File: config.mk
export PLATFORM = asap7
export DESIGN_NAME = serial_operand_feeder
export DESIGN_NICKNAME = d
export VERILOG_FILES = /design/src/rtl/serial_operand_feeder.sv
export SDC_FILE = /design/constraint.sdc
export NUM_CORES = 1
export LEC_CHECK = 0
export ABC_CLOCK_PERIOD_IN_PS = 230
export BUFFER_PORTS_ARGS = -buffer_cell BUFx4_ASAP7_75t_R
export CAP_MARGIN = 40
export CORE_UTILIZATION = 30
export CORNER = TC
export CTS_CLUSTER_DIAMETER = 40
export DETAILED_ROUTE_END_ITERATION = 6
export PLACE_DENSITY = 0.49
export RECOVER_POWER = 100
export SYNTH_ARGS = -nofsm -noshare
export SYNTH_HDL_FRONTEND = slang
export SYNTH_SLANG_ARGS = --single-unit
File: constraint.sdc
# times in ps, capacitances in fF
create_clock -name clk -period 230 [get_ports clk]
set_clock_uncertainty 20 [all_clocks]
set_input_delay 69 -clock clk [delete_from_list [all_inputs] [get_ports clk]]
set_output_delay 69 -clock clk [all_outputs]
set_load 5 [all_outputs]
File: src/rtl/serial_operand_feeder.sv
// rtl/serial_operand_feeder.sv - serialises two parallel operands LSB-first into the serial adder
// Moore machine: clear pulse, N data bit-pairs, FLUSH_BITS zero pairs, then a done pulse.
module serial_operand_feeder #(
   parameter int N          = 8,
   parameter int FLUSH_BITS = 2,
   parameter int CNT_W      = 4
) (
   input  logic             clk,
   input  logic             reset,
   input  logic             start,
   input  logic [N-1:0]     op_a,
   input  logic [N-1:0]     op_b,
   output logic             a,
   output logic             b,
   output logic             add_clr,
   output logic             busy,
   output logic             done,
   output logic [CNT_W-1:0] bit_idx
);

   localparam logic [2:0] S_IDLE  = 3'd0;
   localparam logic [2:0] S_CLEAR = 3'd1;
   localparam logic [2:0] S_SHIFT = 3'd2;
   localparam logic [2:0] S_FLUSH = 3'd3;
   localparam logic [2:0] S_DONE  = 3'd4;

   localparam logic [CNT_W-1:0] LAST_SHIFT = CNT_W'(N - 1);
   localparam logic [CNT_W-1:0] LAST_FLUSH = CNT_W'(N + FLUSH_BITS - 1);

   logic [2:0]       state;
   logic [N-1:0]     sha;
   logic [N-1:0]     shb;
   logic [CNT_W-1:0] cnt;

   always_ff @(posedge clk) begin
      if (reset) begin
         state <= S_IDLE;
         sha   <= '0;
         shb   <= '0;
         cnt   <= '0;
      end else begin
         case (state)
            S_IDLE: begin
               if (start) begin
                  sha   <= op_a;
                  shb   <= op_b;
                  cnt   <= '0;
                  state <= S_CLEAR;
               end
            end
            S_CLEAR: state <= S_SHIFT;
            S_SHIFT: begin
               sha <= sha >> 1;
               shb <= shb >> 1;
               cnt <= cnt + 1'b1;
               if (cnt == LAST_SHIFT)
                  state <= (FLUSH_BITS > 0) ? S_FLUSH : S_DONE;
            end
            // counter keeps running so bit_idx reports N..N+FLUSH_BITS-1
            S_FLUSH: begin
               cnt <= cnt + 1'b1;
               if (cnt == LAST_FLUSH)
                  state <= S_DONE;
            end
            S_DONE: begin
               cnt   <= '0;
               state <= S_IDLE;
            end
            default: state <= S_IDLE;
         endcase
      end
   end

   assign a       = (state == S_SHIFT) & sha[0];
   assign b       = (state == S_SHIFT) & shb[0];
   assign add_clr = (state == S_CLEAR);
   assign busy    = (state != S_IDLE);
   assign done    = (state == S_DONE);
   assign bit_idx = ((state == S_SHIFT) || (state == S_FLUSH)) ? cnt : '0;

endmodule

### Yosys cells after proc, flatten, opt, wreduce, memory -nomap -nowiden

Cells that the tools add are included.

* register bits after elaboration: 23
* bits of input ports: 19
* output and inout port bits: 9
* logic and storage cells: 36

* add/sub/neg operators: 1
* eq/ne operators: 9
* multiplexer cells: 11
* bitwise logic cells: 2
* reduce and logical (&&, ||, !) cells: 9

Operators by type and width (count)
* $pmux W8 S2: 2
* $mux W8: 2
* $pmux W3 S4: 1
* $pmux W4 S3: 1
* $mux W3: 3
* $mux W4: 2
* $eq A3 B2 Y1 const B: 2
* $ne A2 B2 Y1 const B: 3
* $reduce_bool A3 Y1: 2
* $add A4 B1 Y4 const B: 1
* $eq A4 B3 Y1 const B: 1
* $eq A4 B4 Y1 const B: 1
* $reduce_and A2 Y1: 2
* $eq A3 B1 Y1 const B: 1
* $eq A3 B3 Y1 const B: 1
* $logic_not A3 Y1: 1
* $reduce_and A3 Y1: 1
* $and A1 B1 Y1: 2
* $reduce_bool A2 Y1: 1
* $reduce_or A2 Y1: 1
* $logic_or A1 B1 Y1: 1

### Depth between registers and ports, before layout

Gate-level depths: netlist of run 1.

* word-level depth: 4
* mapped depth: 7
* depth with buffers taken out: 4

### Least setup slack after synthesis of run 1

OpenSTA, ideal clock, no wires.

* kind: register to output
* start point: register state[0]
* end point: output port a
* data arrival time: 185.4 ps
* data required time: 141.0 ps
* setup slack: -44.4 ps
* cell stages (with the launch flop): 7
* buffers on the path: 3
* path through: DFFHQNx1 > BUFx6f > INVx2 > OR3x1 > BUFx6f > BUFx12f > NOR2x1

* cells in the longest elaborated chain, start to end: 2

RTL lines
* start, declared: line 30 `logic [2:0] state;`
* start signal, assigned: line 57 `state <= (FLUSH_BITS > 0) ? S_FLUSH : S_DONE;`
* $eq A3 B2 Y1: line 74 `assign a = (state == S_SHIFT) & sha[0];`
* $and A1 B1 Y1: line 74
* end, declared: line 13 `output logic a,`

No other way between the ends.

### Worst setup path in the final report of run 1

* start point: register state[2]
* end point: output port bit_idx[0]

* cells in the longest elaborated chain, start to end: 3
* elaborated cells on any way between the ends: 4
* those cells by class: eq/ne (2); mux (1); reduce/logical (1)

RTL lines
* $eq A3 B2 Y1: line 79 `assign bit_idx = ((state == S_SHIFT) || (state == S_FLUSH)) ? cnt : '0;`
* $logic_or A1 B1 Y1 *: line 79
* $mux W4 *: line 79
* end, declared: line 18 `output logic [CNT_W-1:0] bit_idx`

Mark *: on every way between the ends. The rest lies on a longest branch, timed or not.

==> flow_metrics.env, run 1 <==
export IMPL_ys_ff_latch=23
export IMPL_drv_slew=0
export IMPL_start_util_pct=31.3
export IMPL_ctsHoldBuffers=0
export IMPL_p_int_uw=225
export IMPL_clockRootBuffer="BUFx2"
export IMPL_layout_worst_path_cycle_share_pct=131
export IMPL_num_fill_cells=309
export IMPL_syn_nets=153
export IMPL_crit_start="state[2]"
export IMPL_seq_power_share_pct=43.8
export IMPL_start_kind="register"
export IMPL_cts_tree="done"
export IMPL_clk_pin_slew_ps=40
export IMPL_clock_latency_ps=49
export IMPL_finalNetCount=214
export IMPL_critPathMaxFanout=2
export IMPL_worst_slack_ps=-71.9
export IMPL_cp_end_kind="output pin"
export IMPL_dpl_hpwl_um=271
export IMPL_syn_cell_area_um2=18.4
export IMPL_final_hold_violation_count=0
export IMPL_die_h_um=9.84
export IMPL_layout_min_cycle_time_ps=302
export IMPL_max_freq_mhz=3310
export IMPL_finalSetupViolations=24
export IMPL_wl_per_cell_um=1.59
export IMPL_drt_pass1_iter_count=2
export IMPL_drive_above_1_share_pct=54.1
export IMPL_placed_cells=226
export IMPL_grt_pass1_wl_um=670
export IMPL_reg2reg_depth=7
export IMPL_m4WireLength_um=30
export IMPL_numPortBuffers=27
export IMPL_track_usage_pct=5.36
export IMPL_drc=0
export IMPL_cp_arrival_ps=213
export IMPL_swShare_pct=31.3
export IMPL_p_sw_uw=103
export IMPL_fp_dieArea_um2=96.8
export IMPL_status="complete, but fails checks"
export IMPL_reg2reg_to="shb[2]"
export IMPL_ys_warn_count=1
export IMPL_combPwrFrac_pct=39.7
export IMPL_syn_avg_cell_area_um2=0.138
export IMPL_drtAntennaViolNets=0
export IMPL_dr_first_iter_drc_count=31
export IMPL_die_w_um=9.84
export IMPL_antennaDiodeCount=0
export IMPL_vias_per_cell=5.80
export IMPL_seq_area_um2=6.71
export IMPL_holdCritPathClass="input port to register"
export IMPL_p_total_uw=328
export IMPL_max_cap_violations=0
export IMPL_synthTopCellsByArea="DFFHQNx1 (36%), AOI221x1 (17%), NAND2x1 (9.0%)"
export IMPL_yosys_area_top_type="DFFHQNx1"
export IMPL_slew_headroom_pct=86.6
export IMPL_reg2reg_from="state[2]"
export IMPL_gp_congestion=0.504
export IMPL_setup_worst_path_end="bit_idx[0]"
export IMPL_worst_hold_slack_ps=28.9
export IMPL_worst_pin_slew_ps=42.9
export IMPL_pin_count=28
export IMPL_synthCells=134
export IMPL_core_um2=58.8
export IMPL_power_density_mw_per_mm2=11900
export IMPL_criticalPathCategory="register to output pin"
export IMPL_p_clk_share_pct=16.5
export IMPL_violations="setup timing"
export IMPL_ys_seq_area_share_pct=36.4
export IMPL_ir_worst_vdd_v=0.00333
export IMPL_globalRouteOverflowTotal=0
export IMPL_clock_sinks=23
export IMPL_rsz0062_at_grt="yes"
export IMPL_grt_max_degree=19
export IMPL_cts_buffer_depth=2
export IMPL_synth_top_area_share_pct=36.4
export IMPL_multi_input_area_um2=10.7
export IMPL_wl_m2_um=163
export IMPL_grt_pass1_vias=1522
export IMPL_rows=28
export IMPL_leakage_nw=27.6
export IMPL_crit_required_ps=141
export IMPL_wl_m3_um=188
export IMPL_wl_um=398
export IMPL_numCtsBuffers=3
export IMPL_reg2reg_slack_ps=-35
export IMPL_synth_distinct_cells=23
export IMPL_final_cells=250
export IMPL_h_tree_depth=1
export IMPL_vias=1451
export IMPL_area_growth_pct=49.7
worst max-delay path: stages (launching register included):
cell,delay [ps]
DFFHQNx1,65
INVx1,16
BUFx3,21
OR3x1,30
INVx1,13
BUFx6f,20
routing by layer:
metal / global-route usage, % / vias up / share of wire, %
M7: 0 / - / 0
M6: 0 / 0 / 0
M5: 1.65 / 0 / 3.8
M4: 2.16 / 18 / 7.5
M3: 10.7 / 65 / 47
M2: 11.5 / 774 / 41
M1: - / 594 / -
worst min-delay path by stage:
stage	startpoint	to	slack, ps	cells after the start
global route	op_a[3]	sha[3]	27	3
finish	op_a[3]	sha[3]	29	3
floorplan	shb[4]	shb[4]	38	1
detailed placement	sha[5]	sha[5]	40	1
global placement	shb[6]	shb[6]	40	1
CTS	op_a[3]	sha[3]	27	3
synthesized netlist by cell type (all sizes together):
library cell   n
AND3           6
OR2            2
AOI21          3
OR3            6
AND2           3
NOR3           1
BUF           11
AOI221        15
INV           13
OAI22          1
OAI21          1
DFFHQN        23
NAND2         19
OA21          16
OR4            1
AND4           2
AO32           2
AO21           5
NOR2           4
layout make-up:
type                    count  area share [%]
flip-flops and latches     23            24.3
inverters                  13            2.33
multi-input cells          87            38.9
clock buffers               4            1.06
repair buffers             67            27.5
well taps                  56            5.92
placed cells by master, fill, tap and decap left out:
cell      instances
AOI21x1           3
AND2x2            3
NOR2x1            2
NOR3x1            1
AND4x1            2
AOI221x1         15
OR4x1             1
BUFx3            25
INVx5             1
OA21x2           16
OR3x1             5
AO32x1            2
INVx2             1
NOR2x2            2
DFFHQNx1         23
OR2x2             2
NAND2x1          16
OR3x2             1
OAI22x1           1
AO21x2            1
BUFx4            18
NAND2x2           3
BUFx6f           19
AO21x1            4
AND3x1            2
OAI21x1           1
BUFx12f           2
AND3x4            4
BUFx4f            1
BUFx2             6
INVx1            11
what timing repair did:
item / in CTS / in global routing
resized for setup: 52 / 4
setup endpoints to repair: 23 / 29
setup buffers: 13 / 5
gates cloned: 5 / 0
endpoints found under the hold margin: 0 / 0
pin swaps: 8 / 2
state kept, by name (all words and copies together), names as in the netlist:
register / flops
cnt: 4
sha: 8
shb: 8
state: 3
cells by family (layout without fill, tap and decap cells):
kind of cell           Yosys count  in the layout  synth area share (%)
flip-flops                      23             23                  36.4
buffers and inverters           24             84                  9.65
AND/OR/NAND/NOR                 44             44                  21.5
AO/OA/AOI/OAI                   43             43                  32.4
stage by stage:
step / util, % / setup WS [ps] / area [um^2] / TNS (ps)
after detailed placement: 40.5 / -19.9 / 23.8 / -323
after CTS: 47.0 / -74.3 / 27.6 / -925
after floorplan: - / -34.8 / 18.6 / -72.4
final: 46.9 / -71.9 / 27.6 / -1025
after global placement: 40.5 / -19.5 / 23.8 / -316
after global routing: 46.9 / -79.9 / 27.6 / -1165
power groups by stage:
stage | registers [mW] | clock network [mW] | logic (mW)
4_1_cts | 0.144 | 0.0563 | 0.131
3_5_place_dp | 0.149 | 0 | 0.0999
2_1_floorplan | 0.148 | 0 | 0.0750
5_1_grt | 0.144 | 0.0587 | 0.135
3_3_place_gp | 0.149 | 0 | 0.0996
6_report | 0.144 | 0.0542 | 0.130
Note: power is estimated with default switching activity, not from simulation.
==> run 2, diff against run 1 <==
SETUP_SLACK_MARGIN = 15.0   (was not set)
==> run 2 against run 1 <==
Combinational power is essentially flat. Clock power about the same. Die area unchanged. Critical path depth is the same. Highest routed layer unchanged. Utilization up 0.74 points. Total power shrank 0.34%. Largest power group unchanged. The flow still finishes with violations (setup timing).
==> flow_metrics.env, run 2 (same netlist as run 1, synthesis figures left out) <==
export IMPL_worst_pin_slew_ps=40.7
export IMPL_numCtsBuffers=3
export IMPL_setup_worst_path_end="bit_idx[0]"
export IMPL_drt_pass1_iter_count=2
export IMPL_crit_family="buffers and inverters"
export IMPL_dpl_hpwl_um=283
export IMPL_cp_end_kind="output pin"
export IMPL_path_depth=5
export IMPL_start_util_pct=31.3
export IMPL_m4WireLength_um=25
export IMPL_wl_m2_um=160
export IMPL_drtAntennaViolNets=0
export IMPL_vias=1462
export IMPL_p_sw_uw=103
export IMPL_grt_pass1_wl_um=684
export IMPL_cpPeakStageDelay_ps=65
export IMPL_crit_start="state[2]"
export IMPL_layout_worst_path_cycle_share_pct=131
export IMPL_finalSetupViolations=28
export IMPL_critPathMaxFanout=2
export IMPL_final_hold_violation_count=0
export IMPL_cts_tree="done"
export IMPL_cp_arrival_ps=213
export IMPL_max_freq_mhz=3310
export IMPL_power_density_mw_per_mm2=11700
export IMPL_swShare_pct=31.6
export IMPL_top_regs="sha x8, shb x8, cnt x4"
export IMPL_rows=28
export IMPL_grt_max_degree=19
export IMPL_crit_required_ps=141
export IMPL_globalRouteOverflowTotal=0
export IMPL_reg2reg_to="sha[5]"
export IMPL_cp_slowest_cell="DFFHQNx1"
export IMPL_clock_latency_ps=49
export IMPL_reg2reg_depth=9
export IMPL_wl_per_cell_um=1.68
export IMPL_h_tree_depth=1
export IMPL_crit_chain="INVx1 > BUFx3 > OR3x1 > INVx2 > BUFx6f"
export IMPL_pin_count=28
export IMPL_vias_per_cell=5.82
export IMPL_core_um2=58.8
export IMPL_wl_um=421
export IMPL_p_int_uw=223
export IMPL_combPwrFrac_pct=39.4
export IMPL_status="complete, but fails checks"
export IMPL_max_cap_violations=0
export IMPL_area_growth_pct=52.1
export IMPL_ctsHoldBuffers=0
export IMPL_reg2reg_slack_ps=-47
export IMPL_layout_min_cycle_time_ps=302
export IMPL_ir_worst_vdd_v=0.00353
export IMPL_die_h_um=9.84
export IMPL_die_w_um=9.84
export IMPL_rsz0062_at_grt="yes"
export IMPL_drc=0
export IMPL_cts_buffer_depth=2
export IMPL_track_usage_pct=5.47
export IMPL_start_kind="register"
export IMPL_wl_m3_um=221
export IMPL_clock_sinks=23
export IMPL_criticalPathCategory="register to output pin"
export IMPL_slew_headroom_pct=87.3
export IMPL_gp_congestion=0.485
export IMPL_dr_first_iter_drc_count=35
export IMPL_num_fill_cells=298
export IMPL_seq_power_share_pct=43.9
export IMPL_leakage_nw=28.5
export IMPL_p_total_uw=327
export IMPL_worst_slack_ps=-71.8
export IMPL_design_area_um2=28.0
export IMPL_dpl_cell_area_um2=23.9
export IMPL_mostFrequentLayoutCells="BUFx3 (24), DFFHQNx1 (23), BUFx6f (22)"
export IMPL_antennaDiodeCount=0
export IMPL_drive_above_1_share_pct=56.9
export IMPL_violations="setup timing"
export IMPL_clockRootBuffer="BUFx2"
export IMPL_reg2reg_from="state[0]"
export IMPL_crit_buf_inv=4
export IMPL_fp_dieArea_um2=96.8
export IMPL_numPortBuffers=27
export IMPL_p_clk_share_pct=16.7
export IMPL_finalNetCount=215
export IMPL_grt_pass1_vias=1483
export IMPL_clk_pin_slew_ps=41
export IMPL_final_common_cell="BUFx3"
export IMPL_holdCritPathClass="input port to register"
export IMPL_drv_slew=0
==> run 2: cell types whose count changed in the layout (fill, tap and decap cells not counted), sizes merged <==
cell  delta
BUF      +1
==> run 2: power by group through the flow <==
| stage | Combinational [mW] | Sequential, mW | Clock (mW) |
|---|---|---|---|
| after floorplan | 0.0773 | 0.148 | 0 |
| after global placement | 0.0986 | 0.149 | 0 |
| after detailed placement | 0.0992 | 0.149 | 0 |
| after CTS | 0.118 | 0.144 | 0.0560 |
| after global routing | 0.134 | 0.144 | 0.0582 |
| final | 0.129 | 0.144 | 0.0545 |
==> run 2: routing by layer <==
metal / GRT usage, % / share of wire [%]
M7: 0 / 0
M6: 0 / 0
M5: 1.47 / 3.1
M4: 1.87 / 5.9
M3: 11.7 / 52
M2: 11.3 / 38
==> run 2: area by class of cell <==
| cell class | instances | area (um^2) | share of cell area, % |
|---|---|---|---|
| multi-input cells | 87 | 11.0 | 39.3 |
| repair buffers | 68 | 7.71 | 27.5 |
| flip-flops and latches | 23 | 6.71 | 23.9 |
| well taps | 56 | 1.63 | 5.83 |
| inverters | 13 | 0.656 | 2.34 |
| clock buffers | 4 | 0.292 | 1.04 |
==> run 2: tightest hold or removal path: cells and delay by family <==
family	cells	cell delay [ps]
AO/OA/AOI/OAI	1	13
buffers and inverters	1	22
AND/OR/NAND/NOR	1	12
==> run 2: stage by stage <==
step	setup WS [ps]	setup TNS [ps]	hold slack [ps]	utilization, %	instances
after floorplan	-34.6	-73.1	37.7	-	134
after global placement	-22.9	-323	40.4	40.7	227
after detailed placement	-25.6	-350	40.3	40.7	227
after CTS	-73.9	-794	27.5	45.6	240
after global routing	-79.3	-1498	27.5	47.7	251
final	-71.8	-1271	27.9	47.7	251
==> run 2: timing repair <==
item	CTS	global route
setup buffers	9	10
gates resized for setup	47	7
pin swaps	5	7
gates cloned	1	1
setup endpoints to repair	30	30
==> run 2: worst min path at each step <==
| stage | from | end | slack, ps | cells after the start |
|---|---|---|---|---|
| 2_1_floorplan | shb[4] | shb[4] | 38 | 1 |
| 3_3_place_gp | shb[2] | shb[2] | 40 | 1 |
| 3_5_place_dp | shb[1] | shb[1] | 40 | 1 |
| 4_1_cts | op_b[5] | shb[5] | 28 | 3 |
| 5_1_grt | op_b[2] | shb[2] | 27 | 3 |
| 6_report | op_b[5] | shb[5] | 28 | 3 |
==> run 3, diff against run 2 <==
CORE_UTILIZATION = 50   (was 30)
PLACE_DENSITY = 0.74   (was 0.49)
==> run 3 against run 2 <==
The flow still finishes with violations (setup timing). Die area is 33% lower. Utilization rose by 25 points. Count of clock-buffer cells in the layout unchanged. Via count decreased by 1.2%. Total power shrank 5.4%.
==> flow_metrics.env, run 3 (same netlist as run 1, synthesis figures left out) <==
export IMPL_drc=0
export IMPL_ctsHoldBuffers=0
export IMPL_cp_end_kind="output pin"
export IMPL_rows=22
export IMPL_drt_pass1_iter_count=2
export IMPL_numCtsBuffers=3
export IMPL_vias=1445
export IMPL_finalSetupViolations=30
export IMPL_clockRootBuffer="BUFx2"
export IMPL_clock_latency_ps=48
export IMPL_seq_power_share_pct=46.6
export IMPL_seq_area_um2=6.71
export IMPL_dpl_hpwl_um=273
export IMPL_globalRouteOverflowTotal=0
export IMPL_drive_above_1_share_pct=54.1
export IMPL_p_sw_uw=98.2
export IMPL_use_m2_pct=16.2
export IMPL_wl_per_cell_um=1.78
export IMPL_status="complete, but fails checks"
export IMPL_h_tree_depth=1
export IMPL_place_ws_ps=-25.1
export IMPL_cp_slowest_cell="DFFHQNx1"
export IMPL_core_um2=35.6
export IMPL_criticalPathCategory="register to output pin"
export IMPL_finalNetCount=205
export IMPL_grt_max_degree=16
export IMPL_clk_pin_slew_ps=37
export IMPL_worst_slack_ps=-68.5
export IMPL_grt_pass1_vias=1483
export IMPL_swShare_pct=31.8
export IMPL_fin_util_pct=72.9
export IMPL_power_density_mw_per_mm2=11900
export IMPL_cts_buffer_depth=2
export IMPL_grt_pass1_wl_um=637
export IMPL_num_fill_cells=175
export IMPL_p_clk_share_pct=16.9
export IMPL_max_freq_mhz=3350
export IMPL_drtAntennaViolNets=0
export IMPL_crit_family="buffers and inverters"
export IMPL_vias_per_cell=6.31
export IMPL_combPwrFrac_pct=36.5
export IMPL_crit_chain="BUFx3 > BUFx6f > AND3x4 > INVx2 > BUFx6f"
export IMPL_area_growth_pct=40.9
export IMPL_antennaDiodeCount=0
export IMPL_die_w_um=8.07
export IMPL_worst_hold_slack_ps=19.1
export IMPL_crit_top_cell="BUFx6f"
export IMPL_gp_congestion=0.482
export IMPL_final_hold_violation_count=0
export IMPL_violations="setup timing"
export IMPL_ir_worst_vdd_v=0.00451
export IMPL_layout_min_cycle_time_ps=299
export IMPL_worst_pin_slew_ps=54.0
export IMPL_die_h_um=8.07
export IMPL_critPathMaxFanout=5
export IMPL_start_util_pct=51.8
export IMPL_pin_count=28
export IMPL_start_kind="register"
export IMPL_p_int_uw=211
export IMPL_rsz0062_at_grt="yes"
export IMPL_final_cells=229
export IMPL_cpPeakStageDelay_ps=61
export IMPL_busiest_layer="M2"
export IMPL_placed_cells=214
export IMPL_layout_worst_path_cycle_share_pct=130
export IMPL_fp_dieArea_um2=65.1
export IMPL_multi_input_area_um2=10.7
export IMPL_holdCritPathClass="input port to register"
export IMPL_crit_required_ps=141
export IMPL_gr_usage_m4_pct=2.52
export IMPL_slew_headroom_pct=83.1
export IMPL_wl_um=407
export IMPL_mostFrequentLayoutCells="BUFx3 (23), DFFHQNx1 (23), BUFx4 (18)"
export IMPL_leakage_nw=25.6
export IMPL_numPortBuffers=27
export IMPL_cp_arrival_ps=210
export IMPL_dr_first_iter_drc_count=7
export IMPL_use_m3_pct=16.2
export IMPL_crit_buf_inv=4
export IMPL_clock_sinks=23
export IMPL_cts_tree="done"
export IMPL_top_regs="sha x8, shb x8, cnt x4"
export IMPL_drv_slew=0
export IMPL_track_usage_pct=7.65
export IMPL_max_cap_violations=0
==> run 3: cell count changes in the layout (fill, tap and decap cells not counted), sizes merged <==
cell,delta
BUF,-10
==> run 3: routing by layer <==
layer | wire, um | part of all wire [%] | vias up
M1 | - | - | 576
M6 | 0 | 0 | 0
M5 | 14 | 3.4 | 0
M7 | 0 | 0 | -
M3 | 218 | 54 | 79
M2 | 149 | 37 | 771
M4 | 24 | 5.9 | 19
==> run 3: final cells by class <==
class | count | share of cell area, %
Clock buffer | 4 | 1.12
Tap cell | 44 | 4.94
Timing Repair Buffer | 58 | 24.4
Inverter | 13 | 2.53
Multi-Input combinational cell | 87 | 41.2
Sequential cell | 23 | 25.8
==> run 3: worst paths after layout <==
| kind | endpoint | start | cells after the start | slack, ps |
|---|---|---|---|---|
| setup / recovery | busy | state[2] | 5 | -69 |
| hold / removal | cnt[3] | reset | 2 | 19 |
| setup reg to reg | sha[1] | state[2] | 9 | -47 |
| hold reg to reg | shb[6] | shb[6] | 1 | 40 |
==> run 3: what timing repair did <==
action	in CTS	in global routing
resized for setup	34	8
setup endpoints to repair	30	31
setup buffers	8	1
pin swaps	8	3
gates cloned	2	0
==> run 3: power by group through the flow <==
| stage | Combinational [mW] | Sequential (mW) | Clock, mW |
|---|---|---|---|
| 6_report | 0.113 | 0.144 | 0.0523 |
| 3_3_place_gp | 0.0966 | 0.149 | 0 |
| 3_5_place_dp | 0.0982 | 0.149 | 0 |
| 4_1_cts | 0.111 | 0.144 | 0.0525 |
| 5_1_grt | 0.116 | 0.145 | 0.0556 |
| 2_1_floorplan | 0.0773 | 0.148 | 0 |
==> run 3: per-stage QoR <==
stage                     cell area (um^2)  power, mW  setup TNS (ps)
final                                 26.0      0.309           -1335
after floorplan                       18.8      0.225           -73.1
after detailed placement              23.4      0.247            -327
after CTS                             25.5      0.307           -1104
after global routing                  26.0      0.317           -1492
after global placement                23.4      0.245            -265
